[src/rtl/delay_monitor_pkg.sv]
// Shared types, defaults and elaboration helpers
// for the delay pulse monitor.
package delay_pkg;

  typedef enum logic {
    SYNC,
    CHECK
  } mon_state_t;

  localparam int N_DEF     = 7500;
  localparam int CBITS_DEF = 13;
  localparam int TOL_DEF   = 2;
  localparam int LOCKN_DEF = 4;

  function automatic bit width_ok(
    input int cbits,
    input int n,
    input int tol
  );
    return (longint'(1) << cbits) > longint'(n + tol);
  endfunction

endpackage

[src/rtl/delay_monitor_if.sv]
// Strobe input and status outputs of the delay monitor.
// The generator/observer side is master, the monitor is slave.
interface delay_monitor_if #(
  parameter int CBITS = delay_pkg::CBITS_DEF
);
  logic             sig;
  logic             locked;
  logic             early;
  logic             late;
  logic             err;
  logic [CBITS-1:0] last_period;
  logic [7:0]       fault_cnt;

  modport master (
    output sig,
    input  locked, early, late, err,
    input  last_period, fault_cnt
  );

  modport slave (
    input  sig,
    output locked, early, late, err,
    output last_period, fault_cnt
  );
endinterface

[src/rtl/delay_monitor_sat_counter.sv]
// Up counter that sticks at MAX; clr wins over inc.
module sat_counter #(
  parameter int WIDTH = 8,
  parameter int MAX   = 255
) (
  input  logic             clk,
  input  logic             rst,
  input  logic             inc,
  input  logic             clr,
  output logic [WIDTH-1:0] q
);
  always_ff @(posedge clk) begin
    if (rst) begin
      q <= '0;
    end else if (clr) begin
      q <= '0;
    end else if (inc && q != WIDTH'(MAX)) begin
      q <= q + 1'b1;
    end
  end
endmodule

[src/rtl/delay_monitor.sv]
// Checks the interval between sig strobes against N +/- TOL,
// flags early/late faults and reports lock.
module delay_monitor
  import delay_pkg::*;
#(
  parameter int N     = N_DEF,
  parameter int CBITS = CBITS_DEF,
  parameter int TOL   = TOL_DEF,
  parameter int LOCKN = LOCKN_DEF
) (
  input logic             clk,
  input logic             rst,
  delay_monitor_if.slave  bus
);
  localparam int GW = $clog2(LOCKN + 1);
  localparam logic [CBITS-1:0] LO = CBITS'(N - TOL);
  localparam logic [CBITS-1:0] HI = CBITS'(N + TOL);

  if (!width_ok(CBITS, N, TOL)) begin : g_bad_width
    $error("CBITS too narrow for N+TOL");
  end

  mon_state_t       state;
  logic [CBITS-1:0] cnt;
  logic [GW-1:0]    good_cnt;
  logic             in_check;
  logic             accept;
  logic             early_f;
  logic             late_f;
  logic             fault;

  assign in_check = (state == CHECK);
  // cnt tops out at HI, so the window needs only a lower bound
  assign accept   = in_check && bus.sig && cnt >= LO;
  assign early_f  = in_check && bus.sig && cnt < LO;
  assign late_f   = in_check && !bus.sig && cnt == HI;
  assign fault    = early_f || late_f;

  sat_counter #(
    .WIDTH (GW),
    .MAX   (LOCKN)
  ) u_good (
    .clk (clk),
    .rst (rst),
    .inc (accept),
    .clr (fault),
    .q   (good_cnt)
  );

  sat_counter #(
    .WIDTH (8),
    .MAX   (255)
  ) u_fault (
    .clk (clk),
    .rst (rst),
    .inc (fault),
    .clr (1'b0),
    .q   (bus.fault_cnt)
  );

  always_ff @(posedge clk) begin
    if (rst) begin
      state           <= SYNC;
      cnt             <= '0;
      bus.locked      <= 1'b0;
      bus.early       <= 1'b0;
      bus.late        <= 1'b0;
      bus.err         <= 1'b0;
      bus.last_period <= '0;
    end else begin
      bus.early <= early_f;
      bus.late  <= late_f;
      bus.err   <= fault;
      // locked mirrors good_cnt == LOCKN after this edge
      if (bus.locked) begin
        bus.locked <= !fault;
      end else begin
        bus.locked <= accept &&
                      good_cnt == GW'(LOCKN - 1);
      end
      unique case (state)
        SYNC: begin
          cnt <= '0;
          if (bus.sig) begin
            state <= CHECK;
          end
        end
        CHECK: begin
          unique case (1'b1)
            accept, early_f: begin
              cnt             <= '0;
              bus.last_period <= cnt;
            end
            late_f: begin
              cnt   <= '0;
              state <= SYNC;
            end
            default: cnt <= cnt + 1'b1;
          endcase
        end
        default: begin
          state <= SYNC;
          cnt   <= '0;
        end
      endcase
    end
  end
endmodule

[src/flat_wrapper.sv]
// flat-port wrapper written by rule: the top's interface ports become plain ports
module delay_monitor_flat import delay_pkg::*;
#(
  parameter int N     = N_DEF,
  parameter int CBITS = CBITS_DEF,
  parameter int TOL   = TOL_DEF,
  parameter int LOCKN = LOCKN_DEF
)
  (clk, rst, bus_sig, bus_locked, bus_early, bus_late, bus_err, bus_last_period, bus_fault_cnt);
  delay_monitor_if #(.CBITS(CBITS)) bus_i ();
  input logic clk;
  input logic rst;
  input wire logic [$bits(bus_i.sig)-1:0] bus_sig;
  output wire logic [$bits(bus_i.locked)-1:0] bus_locked;
  output wire logic [$bits(bus_i.early)-1:0] bus_early;
  output wire logic [$bits(bus_i.late)-1:0] bus_late;
  output wire logic [$bits(bus_i.err)-1:0] bus_err;
  output wire logic [$bits(bus_i.last_period)-1:0] bus_last_period;
  output wire logic [$bits(bus_i.fault_cnt)-1:0] bus_fault_cnt;
  assign bus_i.sig = bus_sig;
  assign bus_locked = bus_i.locked;
  assign bus_early = bus_i.early;
  assign bus_late = bus_i.late;
  assign bus_err = bus_i.err;
  assign bus_last_period = bus_i.last_period;
  assign bus_fault_cnt = bus_i.fault_cnt;
  delay_monitor #(.N(N), .CBITS(CBITS), .TOL(TOL), .LOCKN(LOCKN)) u_core (.clk(clk), .rst(rst), .bus(bus_i));
endmodule
[config.mk]
export PLATFORM = asap7
export DESIGN_NAME = delay_monitor_flat
export DESIGN_NICKNAME = d
export VERILOG_FILES = /design/src/rtl/delay_monitor_pkg.sv /design/src/rtl/delay_monitor_if.sv /design/src/rtl/delay_monitor_sat_counter.sv /design/src/rtl/delay_monitor.sv /design/src/flat_wrapper.sv
export SDC_FILE = /design/constraint.sdc
export NUM_CORES = 1
export LEC_CHECK = 0
export BUFFER_PORTS_ARGS = -buffer_cell BUFx2_ASAP7_75t_R
export CORE_MARGIN = 1
export CORE_UTILIZATION = 40
export CORNER = TC
export DETAILED_ROUTE_END_ITERATION = 16
export PLACE_DENSITY_LB_ADDON = 0.12
export RECOVER_POWER = 50
export SYNTH_ARGS = -nofsm -noshare
export SYNTH_HDL_FRONTEND = slang
export SYNTH_SLANG_ARGS = --single-unit
export TNS_END_PERCENT = 20
[constraint.sdc]
# times in ps, capacitances in fF
create_clock -name clk -period 550 [get_ports clk]
set_input_delay 55 -clock clk [delete_from_list [all_inputs] [get_ports clk]]
set_output_delay 55 -clock clk [all_outputs]
set_load 1 [all_outputs]
[asap7_excerpts/config.mk]
# Some lines of asap7/config.mk
# A value set with ?= is a default, which the design's own settings replace.
export DONT_USE_CELLS          = *x1p*_ASAP7* *xp*_ASAP7*
export DONT_USE_CELLS          += SDF* ICG*
export PLACE_DENSITY ?= 0.60
export MIN_ROUTING_LAYER       ?= M2
export MIN_CLK_ROUTING_LAYER   ?= M4
export MAX_ROUTING_LAYER       ?= M7
[asap7_excerpts/tech.lef]
# Some lines of asap7/lef/asap7_tech_1x_201209.lef
LAYER M1
  TYPE ROUTING ;
  DIRECTION VERTICAL ;
  PITCH 0.036 ;
  WIDTH 0.018 ;
END M1
LAYER M2
  TYPE ROUTING ;
  DIRECTION HORIZONTAL ;
  WIDTH 0.018 ;
  PITCH 0.045 0.036 ;
END M2
LAYER M3
  TYPE ROUTING ;
  DIRECTION VERTICAL ;
  PITCH 0.036 ;
  WIDTH 0.018 ;
END M3
LAYER M4
  TYPE ROUTING ;
  DIRECTION HORIZONTAL ;
  PITCH 0.048 ;
  WIDTH 0.024 ;
END M4
LAYER M5
  TYPE ROUTING ;
  DIRECTION VERTICAL ;
  PITCH 0.048 ;
  WIDTH 0.024 ;
END M5
LAYER M6
  TYPE ROUTING ;
  DIRECTION HORIZONTAL ;
  PITCH 0.064 ;
  WIDTH 0.032 ;
END M6
LAYER M7
  TYPE ROUTING ;
  DIRECTION VERTICAL ;
  PITCH 0.064 ;
  WIDTH 0.032 ;
  TYPE ROUTING ;
  DIRECTION VERTICAL ;
END M7
# Some lines of asap7/lef/asap7sc7p5t_28_R_1x_220121a.lef
SITE asap7sc7p5t
  CLASS CORE ;
  SIZE 0.054 BY 0.270 ;
END asap7sc7p5t
[asap7_excerpts/setRC.tcl]
# Some lines of asap7/setRC.tcl
# Resistance in kohm and capacitance in fF, per um of wire. Final timing uses extracted values instead.
set_layer_rc -layer M2 -resistance 4.62311E-02 -capacitance 1.84542E-01
set_layer_rc -layer M3 -resistance 3.63251E-02 -capacitance 1.53955E-01
set_layer_rc -layer M4 -resistance 2.03083E-02 -capacitance 1.89434E-01
set_layer_rc -layer M5 -resistance 1.93005E-02 -capacitance 1.71593E-01
set_layer_rc -layer M6 -resistance 1.18619E-02 -capacitance 1.76146E-01
set_layer_rc -layer M7 -resistance 1.25311E-02 -capacitance 1.47030E-01
set_wire_rc -signal -resistance 3.23151E-02 -capacitance 1.73323E-01
set_wire_rc -clock -resistance 5.13971E-02 -capacitance 1.44549E-01
[asap7_excerpts/cells.lib]
/* Parts of the Liberty data used for synthesis and timing (excerpt, values as in the source).
   Cells: for some kinds of gate, the type with the most total area after synthesis of the first
   run. It also covers part of the worst setup path after layout of the first run. Some of that
   path's arcs have their delay table, in full. Of an arc's conditions, only those that set its
   delay on the path are kept. All files have the units and conditions of the first. Everything else
   is left out. */
/* asap7/lib/NLDM/asap7sc7p5t_INVBUF_RVT_TT_nldm_220122.lib.gz */
library (asap7sc7p5t_INVBUF_RVT_TT_nldm_211120) {
  delay_model : table_lookup;
  capacitive_load_unit (1,ff);
  leakage_power_unit : "1pW";
  time_unit : "1ps";
  voltage_unit : "1V";
  nom_temperature : 25;
  nom_voltage : 0.7;
  operating_conditions (PVT_0P7V_25C) {
    process : 1;
    temperature : 25;
    voltage : 0.7;
  }
  cell (INVx1_ASAP7_75t_R) {
    area : 0.04374;
    leakage_power () {
      value : 51.1588;
    }
    pin (Y) {
      direction : output;
      function : "!A";
    }
    pin (A) {
      direction : input;
      capacitance : 0.619928;
    }
  }
}
/* asap7/lib/NLDM/asap7sc7p5t_OA_RVT_TT_nldm_211120.lib.gz */
library (asap7sc7p5t_OA_RVT_TT_nldm_211120) {
  cell (OA211x2_ASAP7_75t_R) {
    area : 0.11664;
    leakage_power () {
      value : 158.446;
    }
    pin (Y) {
      direction : output;
      function : "(A1 * B * C) + (A2 * B * C)";
    }
    pin (A1) {
      direction : input;
      capacitance : 0.488092;
    }
    pin (A2) {
      direction : input;
      capacitance : 0.516908;
    }
    pin (B) {
      direction : input;
      capacitance : 0.393812;
    }
    pin (C) {
      direction : input;
      capacitance : 0.404454;
    }
  }
}
/* asap7/lib/NLDM/asap7sc7p5t_SEQ_RVT_TT_nldm_220123.lib */
library (asap7sc7p5t_SEQ_RVT_TT_nldm_220123) {
  lu_table_template (delay_template_7x7) {
    variable_1 : input_net_transition;
    variable_2 : total_output_net_capacitance;
  }
  cell (DFFHQNx1_ASAP7_75t_R) {
    area : 0.2916;
    leakage_power () {
      value : 229.737;
    }
    pin (QN) {
      direction : output;
      function : "IQN";
      timing () {
        related_pin : "CLK";
        timing_sense : non_unate;
        timing_type : rising_edge;
        cell_fall (delay_template_7x7) {
          index_1 ("5, 10, 20, 40, 80, 160, 320");
          index_2 ("0.72, 1.44, 2.88, 5.76, 11.52, 23.04, 46.08");
          values ( \
            "45.3965, 50.6291, 58.9449, 71.3712, 92.0028, 130.155, 205.035", \
            "47.1353, 52.3665, 60.6831, 73.1098, 93.7363, 131.906, 206.78", \
            "50.4067, 55.6394, 63.9543, 76.3841, 97.0178, 135.181, 210.049", \
            "56.0443, 61.2689, 69.5821, 82.014, 102.663, 140.816, 215.688", \
            "63.7522, 69.0054, 77.3232, 89.7627, 110.403, 148.556, 223.446", \
            "74.2208, 79.4393, 87.7537, 100.194, 120.85, 159.017, 233.905", \
            "88.24, 93.4425, 101.744, 114.199, 134.848, 173.039, 247.907" \
          );
        }
      }
    }
    pin (CLK) {
      direction : input;
      capacitance : 0.474736;
    }
    pin (D) {
      direction : input;
      capacitance : 0.558822;
    }
    ff (IQN,IQNN) {
      clocked_on : "CLK";
      next_state : "!D";
    }
  }
}
/* asap7/lib/NLDM/asap7sc7p5t_SIMPLE_RVT_TT_nldm_211120.lib.gz */
library (asap7sc7p5t_SIMPLE_RVT_TT_nldm_211120) {
  lu_table_template (delay_template_7x7_x1) {
    variable_1 : input_net_transition;
    variable_2 : total_output_net_capacitance;
  }
  cell (AND3x1_ASAP7_75t_R) {
    area : 0.08748;
    leakage_power () {
      value : 100.76;
    }
    pin (Y) {
      direction : output;
      function : "(A * B * C)";
    }
    pin (A) {
      direction : input;
      capacitance : 0.589755;
    }
    pin (B) {
      direction : input;
      capacitance : 0.553015;
    }
    pin (C) {
      direction : input;
      capacitance : 0.55229;
    }
  }
  cell (OR3x1_ASAP7_75t_R) {
    area : 0.08748;
    leakage_power () {
      value : 98.7865;
    }
    pin (Y) {
      direction : output;
      function : "(A) + (B) + (C)";
    }
    pin (A) {
      direction : input;
      capacitance : 0.591509;
    }
    pin (B) {
      direction : input;
      capacitance : 0.553062;
    }
    pin (C) {
      direction : input;
      capacitance : 0.553348;
    }
  }
  cell (XNOR2x1_ASAP7_75t_R) {
    area : 0.17496;
    pin (Y) {
      direction : output;
      function : "(A * B) + (!A * !B)";
      timing () {
        related_pin : "B";
        timing_sense : negative_unate;
        timing_type : combinational;
        when : "!A";
        cell_rise (delay_template_7x7_x1) {
          index_1 ("5, 10, 20, 40, 80, 160, 320");
          index_2 ("0.72, 1.44, 2.88, 5.76, 11.52, 23.04, 46.08");
          values ( \
            "10.1242, 13.0372, 18.7106, 29.9087, 52.2029, 96.7051, 185.629", \
            "11.5028, 14.4283, 20.1253, 31.3396, 53.6465, 98.1679, 187.09", \
            "13.9732, 17.0987, 22.7931, 34.0636, 56.2864, 100.843, 189.782", \
            "17.5456, 21.2578, 27.8276, 39.3566, 61.7714, 106.308, 195.071", \
            "22.6463, 27.2954, 35.4204, 49.0913, 72.5696, 117.026, 205.935", \
            "29.7782, 35.7739, 46.3517, 62.8965, 91.4017, 138.868, 228.032", \
            "40.2889, 48.3615, 61.8133, 83.3648, 118.986, 176.064, 270.828" \
          );
        }
      }
    }
    pin (A) {
      direction : input;
      capacitance : 1.51956;
    }
    pin (B) {
      direction : input;
      capacitance : 1.51635;
    }
  }
}
Cells and area after synthesis of the first run, for the excerpt's cell types

Instances and area:

| cell             | number | area (µm²) |
|---|---|---|
| DFFHQNx1         | 42     | 12.247 |
| OA211x2          | 18     | 2.100 |
| INVx1            | 38     | 1.662 |
| AND3x1           | 16     | 1.400 |
| OR3x1            | 16     | 1.400 |
| XNOR2x1          | 1      | 0.175 |
| other types (22) | 78     | 7.990 |
| total            | 209    | 26.973 |

Slew, load and delay along the final worst setup path of the first run

Extracted parasitics: loads include the wires, and delays are computed at the effective capacitance, not at the whole load.

Path type: register -> register
Clock arrival at the launching flip-flop: 54.0 ps

Arcs:

| cell     | arc     | edge in and out | input wire delay (ps) | input transition (ps) | fanout | load capacitance (fF) | arc delay (ps) |
|---|---|---|---|---|---|---|---|
| DFFHQNx1 | CLK->QN | rise->fall      | 0.0                   | 37.5                  | 6      | 5.28                  | 79.1 |
| OR5x1    | C->Y    | fall->fall      | 0.2                   | 52.1                  | 5      | 3.98                  | 68.2 |
| OR4x1    | D->Y    | fall->fall      | 0.3                   | 41.1                  | 4      | 2.89                  | 53.7 |
| OR3x1    | C->Y    | fall->fall      | 0.2                   | 29.9                  | 4      | 2.88                  | 42.4 |
| OR3x1    | C->Y    | fall->fall      | 0.2                   | 27.2                  | 2      | 2.13                  | 38.9 |
| XNOR2x1  | B->Y    | fall->rise      | 0.1                   | 22.5                  | 1      | 1.03                  | 15.8 |
| AND2x4   | B->Y    | rise->rise      | 0.1                   | 20.3                  | 1      | 0.60                  | 20.6 |

Data arrival time: 373.8 ps
Required time: 593.2 ps
Path slack: 219.4 ps

==> results of run 1 <==
[final timing paths]
path	slack, ps	end	depth (start not counted)	startpoint
min	13	u_core.u_fault.q[3]$_SDFFE_PP0P_	2	rst
min reg2reg	65	u_core.u_fault.q[6]$_SDFFE_PP0P_	1	u_core.u_fault.q[6]$_SDFFE_PP0P_
max reg2reg	219	u_core.cnt[12]$_SDFF_PP0_	6	u_core.cnt[2]$_SDFF_PP0_
max	219	u_core.cnt[12]$_SDFF_PP0_	6	u_core.cnt[2]$_SDFF_PP0_
[worst reg2reg max path, stage by stage, from the launching register on]
cell      delay [ps]
DFFHQNx1          79
OR5x1             68
OR4x1             54
OR3x1             43
OR3x1             39
XNOR2x1           16
AND2x4            21
[Yosys cell counts]
cell	count
AND2x2	8
AND2x4	1
AND3x1	16
AND4x2	1
AND5x1	2
AO21x1	5
AO22x1	1
AOI211x1	1
AOI21x1	2
AOI221x1	1
BUFx2	4
BUFx3	1
BUFx4f	1
BUFx6f	1
DFFHQNx1	42
INVx1	38
NAND2x1	13
NOR2x1	8
OA211x2	18
OA21x2	4
OAI21x1	8
OR2x2	5
OR3x1	16
OR4x1	4
OR5x1	4
XNOR2x1	1
XNOR2x2	2
XOR2x2	1
[flip-flops by register name, indices dropped and copies added, names as in the netlist]
signal and cells:
u_core.bus.early 1, u_core.bus.err 1, u_core.bus.last_period 13, u_core.bus.late 1
u_core.bus.locked 1, u_core.cnt 13, u_core.in_check 1, u_core.u_fault.q 8
u_core.u_good.q 3
[logic make-up (layout without fill, tap and decap cells)]
| kind of cell | count (synthesis) | after routing | synth area share (%) |
|---|---|---|---|
| buffers and inverters | 45 | 72 | 8.54 |
| DFF | 42 | 42 | 45.4 |
| AOI/OAI and AO/OA | 40 | 40 | 17.1 |
| xor gates and xnor gates | 4 | 4 | 2.43 |
| and+or+nand+nor | 78 | 78 | 26.5 |
[layout make-up]
class | count | area (sq um)
clock buffers | 7 | 0.510
fillers | 333 | 35.5
inverters | 38 | 1.66
multi-input cells | 122 | 12.4
flip-flops and latches | 42 | 12.2
well taps | 60 | 1.75
repair buffers | 27 | 1.97
[power groups by stage]
stage	clock network (mW)	registers, mW	logic [mW]
finish	0.0411	0.0937	0.0120
global route	0.0440	0.0939	0.0129
CTS	0.0417	0.0937	0.0122
detailed placement	0	0.0978	0.0121
global placement	0	0.0978	0.0122
floorplan	0	0.0976	0.00961
[layer usage]
layer / track usage, % / vias up / part of all wire, %
M7: 0 / - / 0
M1: - / 756 / -
M4: 2.72 / 20 / 7.7
M6: 0 / 0 / 0
M3: 10.1 / 60 / 45
M5: 1.96 / 0 / 3.6
M2: 12.6 / 930 / 43
[through the flow]
step / setup slack, ps / util [%]
floorplan: 238 / -
global placement: 217 / 45.5
detailed placement: 214 / 45.5
CTS: 219 / 46.3
global route: 210 / 46.2
finish: 219 / 46.2
==> flow_summary.json, run 1 <==
{
  "run_status": "finished clean",
  "chipHeight_microns": 10.2,
  "combinational_power_share_pct": 8.2,
  "min_period_ps": 331,
  "cts.clk_slew.worst_paths_ps": 38,
  "post_drt_via_cell_ratio": 5.97,
  "crit_required_ps": 593,
  "finalWirelength_microns": 443,
  "drc": 0,
  "post_cts_resize_count": 0,
  "cp_num_buf_inv": 0,
  "firstDrtPassIters": 3,
  "seqPwrFrac_pct": 63.8,
  "layout.cell_area.non_filler_sq_um": 30.5,
  "detail-route-antenna-nets": 0,
  "synth_nets": 212,
  "post_synth_inst_count": 209,
  "finalNonFillerCells": 296,
  "internal_power_mw": 0.111,
  "setup.worst_path.end_class": "flip-flop",
  "number_of_global_route_vias_before_repair": 1639,
  "m3_wirelength_microns": 201,
  "synth_cell_type_count": 28,
  "netlist.top_cell.by_area": "DFFHQNx1",
  "power_density_nw_per_um2": 4810,
  "cp-start-kind": "flip-flop",
  "power_switching_mw": 0.0360,
  "dp.final_hpwl_microns": 325,
  "drv_cap": 0,
  "floorplan.io_pins": 28,
  "synthesized_area_per_cell_sq_um": 0.129,
  "critical-path-max-stage-delay_ps": 79,
  "holdBufCountCts": 0,
  "hold_crit_path_type": "in2reg",
  "detail_route_m4_wl_microns": 34,
  "synth_seq_cells": 42,
  "netlist.area_leader.share_pct": 45.4,
  "clock_path_buffers": 2,
  "gp_congestion": 0.542,
  "io_buffer_count": 27,
  "fp-row-count": 30,
  "sequential_cell_area_fraction_in_the_yosys_report_pct": 45.4,
  "max-vdd-ir-drop_mv": 1.30,
  "grt_max_degree": 24,
  "numCtsBuffers": 5,
  "netlist_area_sq_um": 27.0,
  "dpl.cell_count": 289,
  "holdWs_ps": 13.3,
  "rsz0062_at_grt": "false",
  "avgRoutedWirePerCell_microns": 1.50,
  "path_common_cell": "OR3x1",
  "aggregate_global_routing_overflow": 0,
  "antenna_cells_inserted": 0,
  "clk-insertion-delay-late_ps": 54,
  "critical_path.cell_chain": "OR5x1, OR4x1, OR3x1, OR3x1, XNOR2x1, AND2x4",
  "p_clk_share_pct": 28.0,
  "period_share_pct": 60.1,
  "fin_total_pwr_mw": 0.147,
  "leakagePower_nw": 27.2,
  "drt_first_iter_violations": 31,
  "worst_slew_pin_slew_ps": 131,
  "grt_first_pass_wirelength_microns": 733,
  "hold_fails_final_rpt": 0,
  "leading_cell_type_in_the_layout_fill_and_taps_excluded": "DFFHQNx1",
  "timing.setup.tns_ps": 0,
  "postCtsSetupRepairBufs": 0,
  "fmax_mhz": 3020,
  "final_net_count": 239,
  "critical-path-slowest-cell": "DFFHQNx1",
  "max_slew_margin_pct": 59.0,
  "cts_tree": "built",
  "via_count": 1766,
  "design.core.area_sq_um": 66.0,
  "final_max_slew_violation_count": 0,
  "dieArea_sq_um": 104,
  "setup_violations": 0,
  "syn2layout_area_growth_pct": 13.2,
  "power.switching_fraction_pct": 24.5,
  "ctsRootBufferMaster": "BUFx2",
  "synthTopCellsByArea": "DFFHQNx1 (45%), OA211x2 (7.8%), INVx1 (6.2%), AND3x1 (5.2%), OR3x1 (5.2%)",
  "synth.yosys.warnings": 1,
  "final.setup_skew_ps": 4.49,
  "detail_route.wirelength.m2_microns": 190,
  "worst_path_dominant_cell_family": "simple AND/OR/NAND/NOR gates",
  "critPathKind": "reg2reg",
  "crit_fanout": 6,
  "clock-sinks": 42,
  "h-tree-depth": 2,
  "placedInstanceArea_sq_um": 30.0,
  "floorplan.die.width_microns": 10.2,
  "layout_common_cells": "DFFHQNx1 (42), INVx1 (38), BUFx2 (34), OA211x2 (18)",
  "ratio_of_cells_with_drive_above_1_in_the_final_layout_pct": 30.9,
  "start_util_pct": 40.8,
  "gr-usage-all-layers_pct": 5.57,
  "worst_ep_arrival_time_ps": 374
}
Power figures use the tool's default switching activity.
==> run 2: changes to the inputs <==
==> constraint.sdc (replaced) <==
# times in ps, capacitances in fF
create_clock -name clk -period 340 [get_ports clk]
set_input_delay 34 -clock clk [delete_from_list [all_inputs] [get_ports clk]]
set_output_delay 34 -clock clk [all_outputs]
set_load 1 [all_outputs]
==> run 2 against run 1 <==
Compared with the run above: setup slack worse by 190 ps; via count up 4.4%; wire length up 0.90%; power up 71%; critical path depth unchanged; die area unchanged; combinational power up 87%; first-iteration DRC count down 26%; clock skew up 0.69 ps; design area up 4.0%; sequential share of layout area down 1.5 points; highest routed layer unchanged; utilization up 1.8 points.
==> flow_summary.json, run 2 (same netlist as run 1, synthesis figures left out) <==
{
  "floorplan.die.width_microns": 10.2,
  "setup_violations": 0,
  "drv_cap": 0,
  "antenna_cells_inserted": 0,
  "nFillCells": 367,
  "clock-sinks": 42,
  "chipHeight_microns": 10.2,
  "detail_route.wirelength.m2_microns": 190,
  "leading_cell_type_in_the_layout_fill_and_taps_excluded": "DFFHQNx1",
  "ctsRootBufferMaster": "BUFx2",
  "h-tree-depth": 2,
  "gr-usage-all-layers_pct": 5.61,
  "avgRoutedWirePerCell_microns": 1.45,
  "drt_first_iter_violations": 23,
  "final.setup_skew_ps": 5.19,
  "dieArea_sq_um": 104,
  "run_status": "finished clean",
  "m3_wirelength_microns": 207,
  "cp_num_buf_inv": 0,
  "hold_fails_final_rpt": 0,
  "path_common_cell": "OR3x1",
  "clk-insertion-delay-late_ps": 55,
  "design.core.area_sq_um": 66.0,
  "ratio_of_cells_with_drive_above_1_in_the_final_layout_pct": 34.9,
  "worst_slew_pin_slew_ps": 133,
  "internal_power_mw": 0.191,
  "dp.final_hpwl_microns": 341,
  "layout_common_cells": "DFFHQNx1 (42), INVx1 (38), BUFx2 (36), OA211x2 (18)",
  "min_period_ps": 308,
  "via_count": 1843,
  "post_drt_via_cell_ratio": 5.96,
  "io_buffer_count": 27,
  "p_clk_share_pct": 31.0,
  "power.switching_fraction_pct": 23.8,
  "top_regs": "u_core.bus.last_period x13, u_core.cnt x13, u_core.u_fault.q x8",
  "holdWs_ps": 6.06,
  "grt_max_degree": 24,
  "multiInputGateArea_sq_um": 12.4,
  "timing.setup.tns_ps": 0,
  "syn2layout_area_growth_pct": 17.7,
  "gp_congestion": 0.494,
  "grt_first_pass_wirelength_microns": 748,
  "cts_tree": "built",
  "detail-route-antenna-nets": 0,
  "layout.cell_area.non_filler_sq_um": 31.8,
  "seq_area_sq_um": 12.2,
  "detail_route_m4_wl_microns": 34,
  "power_density_nw_per_um2": 7890,
  "critical-path-max-stage-delay_ps": 76,
  "critPathKind": "reg2reg",
  "crit_fanout": 6,
  "cts.clk_slew.worst_paths_ps": 38,
  "postCtsSetupRepairBufs": 0,
  "placedInstanceArea_sq_um": 31.0,
  "power_switching_mw": 0.0597,
  "fp-row-count": 30,
  "final_net_count": 251,
  "max-vdd-ir-drop_mv": 1.53,
  "firstDrtPassIters": 3,
  "finish.utilization_pct": 48.1,
  "setup.worst_path.end_class": "flip-flop",
  "worst_ep_arrival_time_ps": 352,
  "leakagePower_nw": 29.3,
  "rsz0062_at_grt": "false",
  "cp-start-kind": "flip-flop",
  "final_max_slew_violation_count": 0,
  "seqPwrFrac_pct": 60.1,
  "drc": 0,
  "crit_required_ps": 384,
  "floorplan.io_pins": 28,
  "aggregate_global_routing_overflow": 0,
  "fmax_mhz": 3250,
  "hold_crit_path_type": "in2reg",
  "start_util_pct": 40.8,
  "period_share_pct": 90.6,
  "clock_path_buffers": 2,
  "fin_total_pwr_mw": 0.251,
  "combinational_power_share_pct": 8.9,
  "critical-path-slowest-cell": "DFFHQNx1",
  "max_slew_margin_pct": 58.4,
  "number_of_global_route_vias_before_repair": 1730,
  "critical_path.cell_chain": "OR5x1, OR4x1, OR3x1, OR3x1, XNOR2x1, AND2x4",
  "worst_path_dominant_cell_family": "simple AND/OR/NAND/NOR gates",
  "numCtsBuffers": 5,
  "finalWirelength_microns": 447
}
-- run 2: layout make-up --
| class | count | area share (%) |
|---|---|---|
| clock buffer | 8 | 2.25 |
| inverter | 38 | 5.23 |
| multi-input combinational | 122 | 39.1 |
| sequential | 42 | 38.6 |
| tap | 60 | 5.51 |
| timing repair buffer | 39 | 9.32 |
-- run 2: metrics by stage --
| step | instances | setup slack (ps) |
|---|---|---|
| after floorplan | 209 | 27.9 |
| after global placement | 300 | 36.7 |
| after detailed placement | 300 | 34.0 |
| after CTS | 309 | 28.8 |
| after global routing | 309 | 21.6 |
| final | 309 | 32.0 |
-- run 2: timing repair --
action                                 4_1_cts  5_1_grt
endpoints found under the hold margin        3        0
hold buffers                                 1        0
gates resized for setup                      0        0
-- run 2: worst paths after layout --
path	to	cells after the start	startpoint	slack (ps)
worst max-delay path	u_core.cnt[12]$_SDFF_PP0_	6	u_core.cnt[1]$_SDFF_PP0_	32
worst min-delay path	u_core.u_fault.q[3]$_SDFFE_PP0P_	3	rst	6
worst max register to register	u_core.cnt[12]$_SDFF_PP0_	6	u_core.cnt[1]$_SDFF_PP0_	32
worst min register to register	u_core.u_fault.q[6]$_SDFFE_PP0P_	1	u_core.u_fault.q[6]$_SDFFE_PP0P_	64
-- run 2: power groups by stage --
stage | combinational (mW) | clock, mW | sequential (mW)
global route | 0.0238 | 0.0834 | 0.151
floorplan | 0.0155 | 0 | 0.158
global placement | 0.0226 | 0 | 0.157
detailed placement | 0.0226 | 0 | 0.157
CTS | 0.0228 | 0.0795 | 0.151
finish | 0.0224 | 0.0777 | 0.151
-- run 2: tightest hold or removal path, cell delays in order --
cell and delay (ps):
BUFx2 13, BUFx2 22, AOI21x1 10
-- run 2: per-layer routing --
layer,track usage [%],share of wire [%]
M2,12.1,43
M7,0,0
M5,1.88,3.4
M3,11.0,46
M4,2.52,7.6
M6,0,0
==> run 3: changes to the inputs <==
==> constraint.sdc (replaced) <==
# times in ps, capacitances in fF
create_clock -name clk -period 340 [get_ports clk]
set_input_delay 17 -clock clk [delete_from_list [all_inputs] [get_ports clk]]
set_output_delay 17 -clock clk [all_outputs]
set_load 1 [all_outputs]
==> run 3 against run 2 <==
Compared with the run above: sequential power barely moved; design area fell by 0.92%; setup slack got worse by 1.8 ps; sequential share of layout area rose by 0.36 points; combinational power fell by 3%; final cell count fell by 0.65%; wire length rose by 2.2%; largest power group unchanged; via count fell by 0.71%.
==> flow_summary.json, run 3 (same netlist as run 1, synthesis figures left out) <==
{
  "layout_common_cells": "DFFHQNx1 (42), INVx1 (38), BUFx2 (38), OA211x2 (18)",
  "avgRoutedWirePerCell_microns": 1.49,
  "grtUsagem4_pct": 2.04,
  "final_net_count": 250,
  "antenna_cells_inserted": 0,
  "leakagePower_nw": 28.9,
  "top_regs": "u_core.bus.last_period x13, u_core.cnt x13, u_core.u_fault.q x8",
  "design.core.area_sq_um": 66.0,
  "fmax_mhz": 3230,
  "io_buffer_count": 27,
  "clock_path_buffers": 2,
  "grt_max_degree": 24,
  "worst_ep_arrival_time_ps": 352,
  "clock-sinks": 42,
  "firstDrtPassIters": 3,
  "clk-insertion-delay-late_ps": 53,
  "ratio_of_cells_with_drive_above_1_in_the_final_layout_pct": 34.4,
  "hold_depth": 4,
  "finalWirelength_microns": 457,
  "max-vdd-ir-drop_mv": 2.08,
  "hold_fails_final_rpt": 0,
  "dp.final_hpwl_microns": 341,
  "setup.worst_path.end_class": "flip-flop",
  "groute.layer.m3.usage_pct": 11.4,
  "via_count": 1830,
  "hold_crit_path_type": "in2reg",
  "final.setup_skew_ps": 4.57,
  "run_status": "finished clean",
  "worst_hold_path_endpoint": "u_core.u_fault.q[3]$_SDFFE_PP0P_",
  "floorplan.die.width_microns": 10.2,
  "grt_first_pass_wirelength_microns": 738,
  "max_slew_margin_pct": 57.4,
  "fin_total_pwr_mw": 0.238,
  "ff2ff_path_depth": 6,
  "dieArea_sq_um": 104,
  "cts_tree": "built",
  "power_density_nw_per_um2": 7560,
  "r2r_start": "u_core.cnt[1]$_SDFF_PP0_",
  "aggregate_global_routing_overflow": 0,
  "gr-usage-all-layers_pct": 5.57,
  "dpl.cell_count": 298,
  "critPathKind": "reg2reg",
  "grt.busiest_layer": "M2",
  "worst_min_path_start": "rst",
  "start_util_pct": 40.8,
  "floorplan.io_pins": 28,
  "finalNonFillerCells": 307,
  "min_period_ps": 310,
  "crit_fanout": 6,
  "gp_congestion": 0.515,
  "timing.final.ws_setup_ps": 30.2,
  "drc": 0,
  "post_drt_via_cell_ratio": 5.96,
  "crit_required_ps": 383,
  "rsz0062_at_grt": "false",
  "ctsRootBufferMaster": "BUFx2",
  "global_route.usage.m2_pct": 11.6,
  "period_share_pct": 91.1,
  "setup_violations": 0,
  "layout.cell_area.non_filler_sq_um": 31.5,
  "placedInstanceArea_sq_um": 30.8,
  "place_worst_setup_slack_ps": 33.7,
  "numCtsBuffers": 5,
  "h-tree-depth": 2,
  "number_of_global_route_vias_before_repair": 1725,
  "syn2layout_area_growth_pct": 16.6,
  "cts.clk_slew.worst_paths_ps": 36,
  "worst_slew_pin_slew_ps": 136,
  "detail-route-antenna-nets": 0,
  "timing.reg2reg.setup_slack_ps": 30,
  "worstReg2RegEnd": "u_core.cnt[12]$_SDFF_PP0_",
  "final_max_slew_violation_count": 0,
  "drv_cap": 0,
  "leading_cell_type_in_the_layout_fill_and_taps_excluded": "DFFHQNx1",
  "cp-start-kind": "flip-flop",
  "chipHeight_microns": 10.2,
  "fp-row-count": 30,
  "timing.setup.tns_ps": 0,
  "drt_first_iter_violations": 47
}
## run 3: cell types whose count changed in the layout (fill, tap and decap cells not counted), sizes merged
cell | before | now
BUF | 47 | 45
## run 3: timing repair
item	4_1_cts	5_1_grt
hold buffers	2	0
setup buffers	0	0
hold endpoints to repair	3	0
resized for setup	0	0
## run 3: worst max-delay path, cell delays in order, from the launching register on
cell	delay, ps
DFFHQNx1	76
OR5x1	54
OR4x1	50
OR3x1	43
OR3x1	39
XNOR2x1	16
AND2x4	21
## run 3: cell type report
cell class | instances | area, sq um
Clock buffer | 7 | 0.510
Fill cell | 364 | 34.6
Inverter | 38 | 1.66
Multi-Input combinational cell | 122 | 12.4
Sequential cell | 42 | 12.2
Tap cell | 60 | 1.75
Timing Repair Buffer | 38 | 2.87
## run 3: report_power, final
group          total, mW  leakage (nW)  internal (mW)  switching (mW)
Combinational     0.0217          19.2         0.0102          0.0114
Sequential         0.151          9.27          0.149         0.00152
Clock             0.0652         0.477         0.0208          0.0443
## run 3: through the flow
stage          utilization (%)  hold WS, ps
2_1_floorplan                -         11.7
3_3_place_gp              46.7         39.7
3_5_place_dp              46.7         39.5
4_1_cts                   47.7         8.77
5_1_grt                   47.6         8.87
6_report                  47.6         10.1
## run 3: worst max path at each step
stage,start,to,cells after the start
after global routing,u_core.cnt[1]$_SDFF_PP0_,u_core.cnt[12]$_SDFF_PP0_,6
after global placement,u_core.cnt[1]$_SDFF_PP0_,u_core.cnt[12]$_SDFF_PP0_,6
final,u_core.cnt[1]$_SDFF_PP0_,u_core.cnt[12]$_SDFF_PP0_,6
after CTS,u_core.cnt[1]$_SDFF_PP0_,u_core.cnt[12]$_SDFF_PP0_,6
after detailed placement,u_core.cnt[1]$_SDFF_PP0_,u_core.cnt[12]$_SDFF_PP0_,6
after floorplan,u_core.cnt[2]$_SDFF_PP0_,u_core.cnt[12]$_SDFF_PP0_,6
## run 3: routing by layer
metal  vias to the layer above  wire (microns)
M7                           -               0
M4                          21              31
M5                           0              14
M2                         972             190
M6                           0               0
M1                         777               -
M3                          60             221
